`config.mk`:
```
export PLATFORM = asap7
export DESIGN_NAME = life_frame_reader
export DESIGN_NICKNAME = d
export VERILOG_FILES = /design/src/rtl/life_frame_reader.sv
export SDC_FILE = /design/constraint.sdc
export NUM_CORES = 1
export LEC_CHECK = 0
export BUFFER_PORTS_ARGS = -buffer_cell BUFx2_ASAP7_75t_R
export CAP_MARGIN = 10
export CORE_UTILIZATION = 51
export CORNER = BC
export CTS_BUF_LIST = BUFx4_ASAP7_75t_R BUFx8_ASAP7_75t_R BUFx16f_ASAP7_75t_R
export CTS_CLUSTER_DIAMETER = 10
export DETAILED_ROUTE_END_ITERATION = 16
export PLACE_DENSITY = 0.85
export SLEW_MARGIN = 20
export SYNTH_ARGS = -nofsm -noshare
export SYNTH_HDL_FRONTEND = slang
export SYNTH_SLANG_ARGS = --single-unit
```
`constraint.sdc`:
```
# times in ps, capacitances in fF
create_clock -name clk -period 260 [get_ports clk]
set_input_delay 52 -clock clk [delete_from_list [all_inputs] [get_ports clk]]
set_output_delay 52 -clock clk [all_outputs]
set_load 3 [all_outputs]
```
`src/rtl/life_frame_reader.sv`:
```
// life_frame_reader: snapshots the Game-of-Life grid and streams it out one row per valid/ready beat.
// Define LIFE_FRAME_POPCOUNT_EN to build the per-frame live-cell counter driving pop/pop_valid.
module life_frame_reader #(
    parameter int N   = 23,
    parameter int FCW = 16,
    parameter int PW  = 10
) (
    input  logic             clk,
    input  logic             nrst,
    input  logic [N*N-1:0]   cells,
    input  logic             snap_req,
    output logic             busy,
    output logic [N-1:0]     out_row,
    output logic             out_valid,
    input  logic             out_ready,
    output logic             out_sof,
    output logic             out_eof,
    output logic [FCW-1:0]   frame_cnt,
    output logic             overrun,
    output logic [PW-1:0]    pop,
    output logic             pop_valid
);
    localparam int IW = (N > 1) ? $clog2(N) : 1;
    localparam logic [IW-1:0] LAST = IW'(N - 1);

    typedef enum logic {IDLE, SEND} state_t;

    state_t           r_state;
    logic [N*N-1:0]   r_snap;
    logic [IW-1:0]    r_idx;
    logic [N-1:0]     r_row;
    logic             r_sof;
    logic             r_eof;
    logic [FCW-1:0]   r_frame_cnt;
    logic             r_overrun;

    logic             w_accept;
    logic             w_last;
    logic [IW-1:0]    w_nxt;

    assign w_accept = (r_state == SEND) && out_ready;
    assign w_last   = w_accept && (r_idx == LAST);
    assign w_nxt    = r_idx + 1'b1;

    always_ff @(posedge clk) begin
        if (!nrst) begin
            r_state     <= IDLE;
            r_snap      <= '0;
            r_idx       <= '0;
            r_row       <= '0;
            r_sof       <= 1'b0;
            r_eof       <= 1'b0;
            r_frame_cnt <= '0;
            r_overrun   <= 1'b0;
        end else begin
            if (snap_req && r_state == SEND)
                r_overrun <= 1'b1;
            if (r_state == IDLE && snap_req) begin
                r_snap  <= cells;
                r_idx   <= '0;
                r_row   <= cells[N-1:0];
                r_sof   <= 1'b1;
                r_eof   <= (N == 1);
                r_state <= SEND;
            end else if (w_last) begin
                r_state     <= IDLE;
                r_idx       <= '0;
                r_sof       <= 1'b0;
                r_eof       <= 1'b0;
                r_frame_cnt <= r_frame_cnt + 1'b1;
            end else if (w_accept) begin
                // Preload the next row so out_row never depends on out_ready combinationally
                r_idx <= w_nxt;
                r_row <= r_snap[int'(w_nxt)*N +: N];
                r_sof <= 1'b0;
                r_eof <= (w_nxt == LAST);
            end
        end
    end

    assign busy      = (r_state == SEND);
    assign out_valid = (r_state == SEND);
    assign out_row   = r_row;
    assign out_sof   = r_sof;
    assign out_eof   = r_eof;
    assign frame_cnt = r_frame_cnt;
    assign overrun   = r_overrun;

`ifdef LIFE_FRAME_POPCOUNT_EN
    logic [PW-1:0] r_acc;
    logic [PW-1:0] r_pop;
    logic          r_pop_valid;
    logic [PW-1:0] w_row_pop;
    logic [PW-1:0] w_sum;

    always_comb begin
        w_row_pop = '0;
        for (int i = 0; i < N; i++)
            w_row_pop = w_row_pop + PW'(r_row[i]);
    end

    // Row 0 restarts the running total so a previously abandoned frame never leaks in
    assign w_sum = (r_sof ? '0 : r_acc) + w_row_pop;

    always_ff @(posedge clk) begin
        if (!nrst) begin
            r_acc       <= '0;
            r_pop       <= '0;
            r_pop_valid <= 1'b0;
        end else begin
            r_pop_valid <= w_last;
            if (w_accept)
                r_acc <= w_sum;
            if (w_last)
                r_pop <= w_sum;
        end
    end

    assign pop       = r_pop;
    assign pop_valid = r_pop_valid;
`else
    assign pop       = '0;
    assign pop_valid = 1'b0;
`endif
endmodule

```
==> results of run 1 <==
logic make-up (layout without fill, tap and decap cells):
| group | after synthesis | in the layout | share of synthesized area |
|---|---|---|---|
| compound gates | 895 | 895 | 0.267 |
| buf+inv | 503 | 1299 | 0.0791 |
| simple gates | 998 | 998 | 0.224 |
| flops | 577 | 577 | 0.425 |
| xor+xnor | 13 | 13 | 0.00534 |
| other cells | 1 | 11 | 0.000111 |
power by group through the flow:
stage	Sequential, uW	Combinational [uW]	Clock [uW]
2_1_floorplan	3950	1180	0
3_3_place_gp	3990	1530	0
3_5_place_dp	3990	1530	0
4_1_cts	3900	1670	2690
5_1_grt	3900	1750	2780
6_report	3900	1700	2710
worst max-delay path, cell delays in order, from the launching register on:
cell	delay [ps]
DFFHQNx3	53
BUFx6f	20
BUFx24	24
OA211x2	37
OR3x1	26
AO33x2	32
AO21x1	16
AO32x1	22
registers in the layout, indices dropped and copies added (netlist names):
register and count:
r_snap 529, overrun 1, out_eof 1, r_idx 5, out_sof 1, busy 1, frame_cnt 16, out_row 23
how the worst max path moves through the flow:
stage / from / to / cells past startpoint
6_report: r_idx[1] / out_row[8] / 7
5_1_grt: r_idx[1] / out_row[14] / 7
4_1_cts: r_idx[0] / out_row[9] / 7
3_5_place_dp: r_idx[0] / out_row[8] / 7
3_3_place_gp: r_idx[0] / out_row[8] / 7
2_1_floorplan: r_idx[1] / frame_cnt[13] / 7
repair_timing:
action,CTS,global route
resized for setup,0,4
setup buffers,0,2
endpoints found under the setup margin,0,21
endpoints found under the hold margin,370,0
hold buffers,370,0
per-stage QoR:
step | TNS (ps) | hold slack, ps
global placement | 0 | 43.5
floorplan | 0 | 45.4
finish | -33.4 | 2.45
detailed placement | 0 | 43.7
CTS | 0 | 0.0471
global route | -0.707 | 0.145
Yosys cell counts (8+ instances only):
library cell  instances  area share
DFFHQNx1            577        0.43
BUFx2               299       0.055
OA211x2             655        0.19
OR4x1                10      0.0026
AO33x2               23      0.0085
OR2x2               150       0.033
AND4x1               63       0.016
OR3x1                73       0.016
BUFx3                 8      0.0018
AND2x2               86       0.019
AO21x1              115       0.025
XNOR2x2              10      0.0041
NAND2x1             517        0.11
NOR2x1               18      0.0040
AO32x1               22      0.0065
AOI211x1             63       0.028
INVx1               193       0.021
AND3x1               74       0.016
layout make-up:
class,instances,area [um^2]
inverters,194,8.56
tie cells,11,0.481
clock buffers,46,12.6
multi-input cells,1906,196
repair buffers,1045,81.4
flip-flops and latches,577,168
well taps,256,7.46
clock inverters,14,2.84
fillers,3423,288
metal layers:
metal	up-vias	part of all wire
M2	17492	0.31
M4	509	0.15
M1	12074	-
M6	0	0.000078
M3	3176	0.47
M5	8	0.063
M7	-	0
placed cells by master, fill, tap and decap left out, types with 73 or more instances in the layout:
master / netlist / final
NAND2x1: 517 / 516
AND2x2: 86 / 84
DFFHQNx1: 577 / 574
AND3x1: 74 / 74
OR2x2: 150 / 150
AO21x1: 115 / 115
OR3x1: 73 / 73
OA211x2: 655 / 655
INVx1: 193 / 191
BUFx2: 299 / 945
==> results.py, run 1 <==
metrics = {
    "power_and_ir_drop": {
        "net_switching_fraction_of_the_power": 0.274,
        "power.ir.vdd_worst_uv": 7770,
        "pwr-share-comb": 0.205,
        "power.share.clock": 0.326,
        "total_power_uw": 8300,
        "leakage_uw": 0.308,
        "cell_internal_pwr_uw": 6030,
        "seqPwrFrac": 0.469,
        "power_switching_uw": 2280,
        "power-per-cell-area_nw_per_um2": 17400,
    },
    "routing": {
        "postRouteWirelength_mm": 12.7,
        "route.detailed.vias_per_inst": 8.21,
        "route.antenna.remaining_nets": 0,
        "m4_length_mm": 1.95,
        "drtIter0Drc": 1333,
        "drt_pass1_iterations": 4,
        "drc": 0,
        "routedWlPerCell_um": 3.15,
        "dr_wl_m3_mm": 5.99,
        "m2_length_mm": 3.99,
        "vias": 33259,
    },
    "timing": {
        "fmax_ghz": 3.74,
        "report.final.setup_viol": 11,
        "report.final.hold_viol_count": 0,
        "maxSlewViolCount": 0,
        "rsz0062_at_grt": "yes",
        "setup_slack_ps": -7.64,
        "slew_of_the_pin_with_the_lowest_slew_margin_ps": 187,
        "post-route-period-util": 1.03,
        "min_period_ps": 268,
        "fin_skew_ps": 9.37,
        "timing.slew.headroom": 0.415,
    },
    "global_routing": {
        "grt.busiest_layer": "M2",
        "first_global_vias": 29340,
        "globalRouteTotalUtil": 0.164,
        "gr-usage-m4": 0.0582,
        "grt_overflow": 0,
        "gr-usage-m3": 0.325,
        "pin_count_of_the_biggest_net_entering_global_routing": 103,
        "globalRoutem2Util": 0.361,
        "grt_pass1_wl_mm": 17.9,
    },
    "place": {
        "io_buffers": 576,
        "numPlacedInstances": 3616,
        "place_ws_ps": 8.37,
        "place_congestion": 0.640,
        "place.detailed.hpwl_mm": 9.31,
        "dpl_cell_area_um2": 435,
    },
    "clocking": {
        "worst_setup_hold_path_clk_slew_ps": 16,
        "cts.sinks": 577,
        "cts_root_buf": "BUFx8",
        "cts_inserted_buffers": 34,
        "cts_tree": "done",
        "cts_max_level": 2,
        "longest_clk_path_bufs": 3,
        "clk_latency_ps": 75,
    },
    "hold_path": {
        "worstHoldStart": "cells[315]",
        "hold_path_depth": 2,
        "hp-class": "primary input to register",
        "holdPathEnd": "r_snap[315]",
    },
    "worst_setup_path": {
        "worstSetupPathType": "register to register",
        "r2r-start": "r_idx[1]",
        "worstReg2RegEnd": "out_row[8]",
        "timing.reg2reg.setup_slack_ps": -8,
        "crit_required_ps": 327,
        "critical_path_peak_fanout": 51,
        "timing.critical_path.to_type": "register",
        "critPathArrivalTime_ps": 334,
        "worstRegToRegCells": 7,
        "timing.critical_path.from_type": "register",
    },
    "cells_and_area": {
        "drive_gt1_frac": 0.539,
        "instances_no_fill": 4049,
        "post-route-cell-area_um2": 478,
        "area_delta_synth_final_pct": 20.8,
        "final_core_utilization": 0.624,
        "finish.net_count": 4302,
        "diodes": 0,
    },
    "die": {
        "std_cell_rows": 102,
        "core_area_um2": 766,
        "die-width_um": 29.9,
        "total_die_area_um2": 891,
        "die_height_um": 29.9,
        "effective_utilization_at_floorplan": 0.517,
        "io-pin-count": 588,
    },
    "synthesis": {
        "yosysWarnings": 1,
        "synth-seq-area-share": 0.425,
        "ys.flop_type": "DFFHQNx1",
        "synth.distinct_cells": 29,
        "avg_inst_size_synth_um2": 0.133,
        "async_reset_ff_frac": 0,
        "post_synth_design_cell_area_um2": 396,
        "postSynthCellCount": 2987,
        "synth_seq_cells": 577,
    },
    "run_status": {
        "status": "complete, but fails checks",
        "violations": "negative setup slack",
    },
    "job": {
        "maxCapViolCount": 0,
    },
}
Note: power is estimated with default switching activity, not from simulation.
==> run 2, diff against run 1 <==
--- a/config.mk
+++ b/config.mk
@@ -12,7 +12,7 @@
 export CTS_BUF_LIST = BUFx4_ASAP7_75t_R BUFx8_ASAP7_75t_R BUFx16f_ASAP7_75t_R
 export CTS_CLUSTER_DIAMETER = 10
 export DETAILED_ROUTE_END_ITERATION = 16
-export PLACE_DENSITY = 0.85
+export PLACE_DENSITY = 0.71
 export SLEW_MARGIN = 20
 export SYNTH_ARGS = -nofsm -noshare
 export SYNTH_HDL_FRONTEND = slang
==> run 2 against run 1 <==
- the run still ends with negative setup slack unresolved
- clock power down 7%
- clock-buffer cell count down 9
- non-clock buffer count up 304
- worst setup slack better by 0.76 ps
- sequential cell count unchanged
- maximum frequency up 0.28%
- power down 0.95%
- critical path depth up 1
- register-to-register slack about the same
- largest power group unchanged
==> results.py, run 2 (synthesis gave the netlist of run 1 again) <==
metrics = {
    "worst_setup_path": {
        "crit_buf_inv": 2,
        "critical_path_cell_count": 8,
        "worstReg2RegEnd": "out_row[14]",
        "timing.reg2reg.setup_slack_ps": -7,
        "worstSetupPathType": "register to register",
        "worstRegToRegCells": 8,
        "r2r-start": "r_idx[1]",
        "timing.critical_path.from_type": "register",
        "crit_required_ps": 332,
        "slowest_delay_ps": 57,
        "critical_path_peak_fanout": 26,
        "critical_path.top_delay_family": "compound AO/OA/AOI/OAI gates",
        "timing.critical_path.cells": "BUFx6f -> BUFx10 -> NAND2x1 -> OA211x2 -> OR3x1 -> AO33x2 -> AO21x1 -> AO32x1",
        "critPathArrivalTime_ps": 339,
        "crit_path_top_delay_cell": "DFFHQNx3",
        "timing.critical_path.to_type": "register",
    },
    "power_and_ir_drop": {
        "power.ir.vdd_worst_uv": 8780,
        "total_power_uw": 8230,
        "power-per-cell-area_nw_per_um2": 16500,
        "power.share.clock": 0.306,
        "pwr-share-comb": 0.221,
        "leakage_uw": 0.322,
        "cell_internal_pwr_uw": 5920,
        "net_switching_fraction_of_the_power": 0.280,
        "power_switching_uw": 2300,
        "seqPwrFrac": 0.473,
    },
    "clocking": {
        "cts_inserted_buffers": 31,
        "cts_tree": "done",
        "cts_max_level": 1,
        "longest_clk_path_bufs": 3,
        "clk_latency_ps": 83,
        "cts.sinks": 577,
        "cts_root_buf": "BUFx8",
        "worst_setup_hold_path_clk_slew_ps": 20,
    },
    "timing": {
        "post-route-period-util": 1.03,
        "setup_slack_ps": -6.88,
        "report.final.setup_viol": 5,
        "fin_skew_ps": 11.2,
        "setup-tns-final_ps": -11.8,
        "hold_ws_ps": 2.14,
        "maxSlewViolCount": 0,
        "report.final.hold_viol_count": 0,
        "fmax_ghz": 3.75,
        "slew_of_the_pin_with_the_lowest_slew_margin_ps": 175,
        "timing.slew.headroom": 0.452,
        "min_period_ps": 267,
    },
    "cells_and_area": {
        "top_register": "r_snap",
        "post-route-cell-area_um2": 500,
        "largest_register_ff_count": 529,
        "area_delta_synth_final_pct": 26.3,
        "fillerInstances": 3591,
        "drive_gt1_frac": 0.573,
        "final_cell_mix": "1233 x BUFx2, 655 x OA211x2, 574 x DFFHQNx1",
        "finish.net_count": 4603,
        "mostFrequentLayoutCell": "BUFx2",
        "diodes": 0,
    },
    "place": {
        "place_congestion": 0.626,
        "io_buffers": 576,
        "dpl_cell_area_um2": 437,
        "place.detailed.hpwl_mm": 9.63,
    },
    "global_routing": {
        "globalRouteTotalUtil": 0.169,
        "gr-usage-m3": 0.340,
        "first_global_vias": 30844,
        "pin_count_of_the_biggest_net_entering_global_routing": 101,
        "globalRoutem2Util": 0.376,
        "grt.busiest_layer": "M2",
        "grt_overflow": 0,
        "gr-usage-m4": 0.0659,
        "grt_pass1_wl_mm": 18.6,
    },
    "routing": {
        "postRouteWirelength_mm": 13.2,
        "drc": 0,
        "routedWlPerCell_um": 3.04,
        "vias": 34974,
        "route.detailed.vias_per_inst": 8.04,
        "drt_pass1_iterations": 5,
        "drtIter0Drc": 1142,
        "route.antenna.remaining_nets": 0,
    },
    "hold_path": {
        "hold_path_depth": 3,
        "worstHoldStart": "cells[299]",
        "holdPathEnd": "r_snap[299]",
        "hp-class": "primary input to register",
    },
    "die": {
        "effective_utilization_at_floorplan": 0.517,
        "die_height_um": 29.9,
        "die-width_um": 29.9,
        "io-pin-count": 588,
        "total_die_area_um2": 891,
        "core_area_um2": 766,
        "std_cell_rows": 102,
    },
    "run_status": {
        "status": "complete, but fails checks",
        "violations": "negative setup slack",
    },
    "job": {
        "maxCapViolCount": 0,
    },
}
run 2: worst max path at each step:
stage | from | slack (ps) | end
after global placement | r_idx[1] | 2 | out_row[10]
after floorplan | r_idx[1] | 19 | frame_cnt[13]
after detailed placement | r_idx[1] | -2 | out_row[10]
after CTS | r_idx[1] | -2 | out_row[10]
final | r_idx[1] | -7 | out_row[14]
after global routing | r_idx[1] | -1 | out_row[19]
run 2: final cells by class:
type,instances,area [um^2],share of cell area
Tap cell,256,7.46,0.0149
Inverter,194,8.54,0.0171
Multi-Input combinational cell,1906,196,0.393
Timing Repair Buffer,1349,105,0.210
Tie cell,11,0.481,0.000963
Clock buffer,37,10.6,0.0213
Sequential cell,577,168,0.337
Clock inverter,18,3.13,0.00627
run 2: power by group through the flow:
| stage | Sequential (uW) | Combinational (uW) | Clock (uW) |
|---|---|---|---|
| floorplan | 3950 | 1180 | 0 |
| global placement | 3990 | 1550 | 0 |
| detailed placement | 3990 | 1550 | 0 |
| CTS | 3890 | 1770 | 2510 |
| global route | 3900 | 1870 | 2600 |
| finish | 3890 | 1820 | 2520 |
run 2: repair_timing:
action	in CTS	in global routing
gates resized for setup	3	15
endpoints found under the hold margin	389	24
pin swaps	0	10
setup buffers	0	7
setup endpoints to repair	7	14
cloned	0	1
hold buffers	634	24
run 2: worst register-to-register path, stage delays in order (launching register included):
cell      delay (ps)
DFFHQNx3          57
BUFx6f            20
BUFx10            23
NAND2x1           27
OA211x2           30
OR3x1             29
AO33x2            33
AO21x1            17
AO32x1            23
run 2: metrics by stage:
stage	utilization	cells	worst slack, ps
finish	0.653	4348	-6.88
global route	0.653	4348	-0.951
CTS	0.648	4316	-1.55
detailed placement	0.570	3627	-2.18
global placement	0.570	3627	1.65
floorplan	-	2997	18.8
run 2: routing by layer:
layer / wire length [um] / part of all wire
M7: 0 / 0
M6: 12 / 0.00091
M5: 626 / 0.047
M4: 1960 / 0.15
M3: 6270 / 0.47
M2: 4350 / 0.33
==> run 3, diff against run 2 <==
--- a/config.mk
+++ b/config.mk
@@ -7,12 +7,12 @@
 export LEC_CHECK = 0
 export BUFFER_PORTS_ARGS = -buffer_cell BUFx2_ASAP7_75t_R
 export CAP_MARGIN = 10
-export CORE_UTILIZATION = 51
+export CORE_UTILIZATION = 25
 export CORNER = BC
 export CTS_BUF_LIST = BUFx4_ASAP7_75t_R BUFx8_ASAP7_75t_R BUFx16f_ASAP7_75t_R
 export CTS_CLUSTER_DIAMETER = 10
 export DETAILED_ROUTE_END_ITERATION = 16
-export PLACE_DENSITY = 0.71
+export PLACE_DENSITY = 0.4
 export SLEW_MARGIN = 20
 export SYNTH_ARGS = -nofsm -noshare
 export SYNTH_HDL_FRONTEND = slang
==> run 3 against run 2 <==
- critical path type unchanged
- clock skew shrank 1.8 ps
- power grew 11%
- sequential share of layout area shrank 1.6 points
- first-iteration DRC count shrank 31%
- the run still ends with negative setup slack unresolved
- largest cell class unchanged
- worst hold slack gained 5.0 ps
- non-clock buffer count grew 156
==> results.py, run 3 (synthesis gave the netlist of run 1 again) <==
metrics = {
    "routing": {
        "postRouteWirelength_mm": 16.5,
        "route.detailed.vias_per_inst": 7.54,
        "vias": 34985,
        "route.antenna.remaining_nets": 0,
        "drt_pass1_iterations": 4,
        "drc": 0,
        "drtIter0Drc": 791,
        "routedWlPerCell_um": 3.56,
    },
    "clocking": {
        "cts_max_level": 2,
        "cts_tree": "done",
        "cts_root_buf": "BUFx8",
        "worst_setup_hold_path_clk_slew_ps": 15,
        "longest_clk_path_bufs": 3,
        "cts_inserted_buffers": 43,
        "cts.sinks": 577,
        "clk_latency_ps": 81,
    },
    "run_status": {
        "status": "complete, but fails checks",
        "violations": "negative setup slack",
    },
    "global_routing": {
        "grt_overflow": 0,
        "first_global_vias": 30742,
        "globalRouteTotalUtil": 0.108,
        "grt_pass1_wl_mm": 22.2,
        "pin_count_of_the_biggest_net_entering_global_routing": 83,
    },
    "worst_setup_path": {
        "critical_path_cell_count": 8,
        "timing.critical_path.from_type": "register",
        "critical_path.top_delay_family": "compound AO/OA/AOI/OAI gates",
        "critical_path_peak_fanout": 21,
        "slowest_delay_ps": 54,
        "critical_path.most_common_cell": "BUFx6f",
        "critPathArrivalTime_ps": 333,
        "timing.critical_path.cells": "BUFx6f -> NOR2x2 -> XNOR2x2 -> BUFx6f -> OR3x1 -> AO33x2 -> AO21x1 -> AO32x1",
        "crit_path_top_delay_cell": "DFFHQNx3",
        "crit_required_ps": 331,
        "worstSetupPathType": "register to register",
        "crit_buf_inv": 2,
        "worstRegToRegCells": 8,
        "timing.critical_path.to_type": "register",
    },
    "cells_and_area": {
        "largest_register_ff_count": 529,
        "drive_gt1_frac": 0.591,
        "top_register": "r_snap",
        "instances_no_fill": 4641,
        "area_delta_synth_final_pct": 32.5,
        "final_core_utilization": 0.332,
        "mostFrequentLayoutCell": "BUFx2",
        "final_cell_mix": "1348 x BUFx2, 655 x OA211x2, 574 x DFFHQNx1",
        "finish.net_count": 4771,
        "diodes": 0,
    },
    "die": {
        "core_area_um2": 1580,
        "die-width_um": 41.8,
        "io-pin-count": 588,
        "total_die_area_um2": 1750,
        "effective_utilization_at_floorplan": 0.251,
        "std_cell_rows": 147,
        "die_height_um": 41.8,
    },
    "timing": {
        "maxSlewViolCount": 0,
        "rsz0062_at_grt": "yes",
        "report.final.setup_viol": 3,
        "fin_skew_ps": 9.40,
        "post-route-period-util": 1.01,
        "min_period_ps": 262,
        "fmax_ghz": 3.82,
        "timing.slew.headroom": 0.536,
        "setup_slack_ps": -1.68,
        "report.final.hold_viol_count": 0,
        "slew_of_the_pin_with_the_lowest_slew_margin_ps": 148,
    },
    "place": {
        "numPlacedInstances": 3780,
        "place.detailed.hpwl_mm": 12.8,
        "io_buffers": 576,
        "place_congestion": 0.598,
    },
    "hold_path": {
        "hold_path_depth": 3,
        "hp-class": "primary input to register",
    },
    "power_and_ir_drop": {
        "power.ir.vdd_worst_uv": 6480,
        "leakage_uw": 0.342,
        "power-per-cell-area_nw_per_um2": 17400,
    },
    "job": {
        "maxCapViolCount": 0,
    },
}
## run 3: cell types whose count changed in the layout (fill, tap and decap cells not counted), sizes merged
cell,before,now
BUF,1386,1553
INV,206,215
CKINVDC,6,11
## run 3: power breakdown
group | internal, uW | leakage [uW] | switching, uW | total [uW]
registers | 3690 | 0.0931 | 205 | 3900
logic | 1060 | 0.231 | 853 | 1910
clock network | 1690 | 0.0180 | 1620 | 3310
## run 3: repair_timing
action | in CTS | in global routing
gates resized for setup | 5 | 21
gates cloned | 0 | 3
setup endpoints to repair | 5 | 20
hold buffers | 773 | 0
setup buffers | 0 | 5
hold endpoints to repair | 436 | 0
pin swaps | 0 | 17
## run 3: per-layer routing
layer	routed length, um	vias to the layer above	GRT usage
M7	0	-	0
M6	0	0	0
M5	669	2	0.0281
M4	1250	411	0.0318
M3	7410	1829	0.205
M2	7180	19721	0.265
M1	-	13022	-
## run 3: path summary, 6_finish.rpt
check | from | endpoint | slack (ps)
worst max-delay path | r_idx[1] | out_row[15] | -2
worst min-delay path | cells[433] | r_snap[433] | 7
worst max register to register | r_idx[1] | out_row[15] | -2
worst min register to register | frame_cnt[12] | frame_cnt[13] | 48
## run 3: metrics by stage
stage / worst slack, ps / instance area [um^2] / power (uW) / TNS (ps) / hold WS, ps
after global placement: -2.65 / 445 / 5650 / -2.65 / 47.8
after global routing: -5.10 / 524 / 9340 / -21.5 / 0.520
after detailed placement: -4.66 / 445 / 5640 / -6.36 / 48.2
after floorplan: 18.8 / 396 / 5130 / 0 / 45.4
after CTS: -1.17 / 522 / 9150 / -2.43 / -2.03
final: -1.68 / 524 / 9120 / -2.63 / 7.15
## run 3: final cells by class
cell class                      instances  area [um^2]
Timing Repair Buffer                 1505          119
Multi-Input combinational cell       1906          197
Clock inverter                         32         6.25
Inverter                              194         8.56
Tap cell                              368         10.7
Fill cell                            7776         1050
Sequential cell                       577          168
Tie cell                               11        0.481
Clock buffer                           48         14.3
## run 3: worst reg2reg max path: stages, from the launching register on
cell      delay (ps)
DFFHQNx3          54
BUFx6f            19
NOR2x2            12
XNOR2x2           33
BUFx6f            20
OR3x1             37
AO33x2            37
AO21x1            18
AO32x1            22
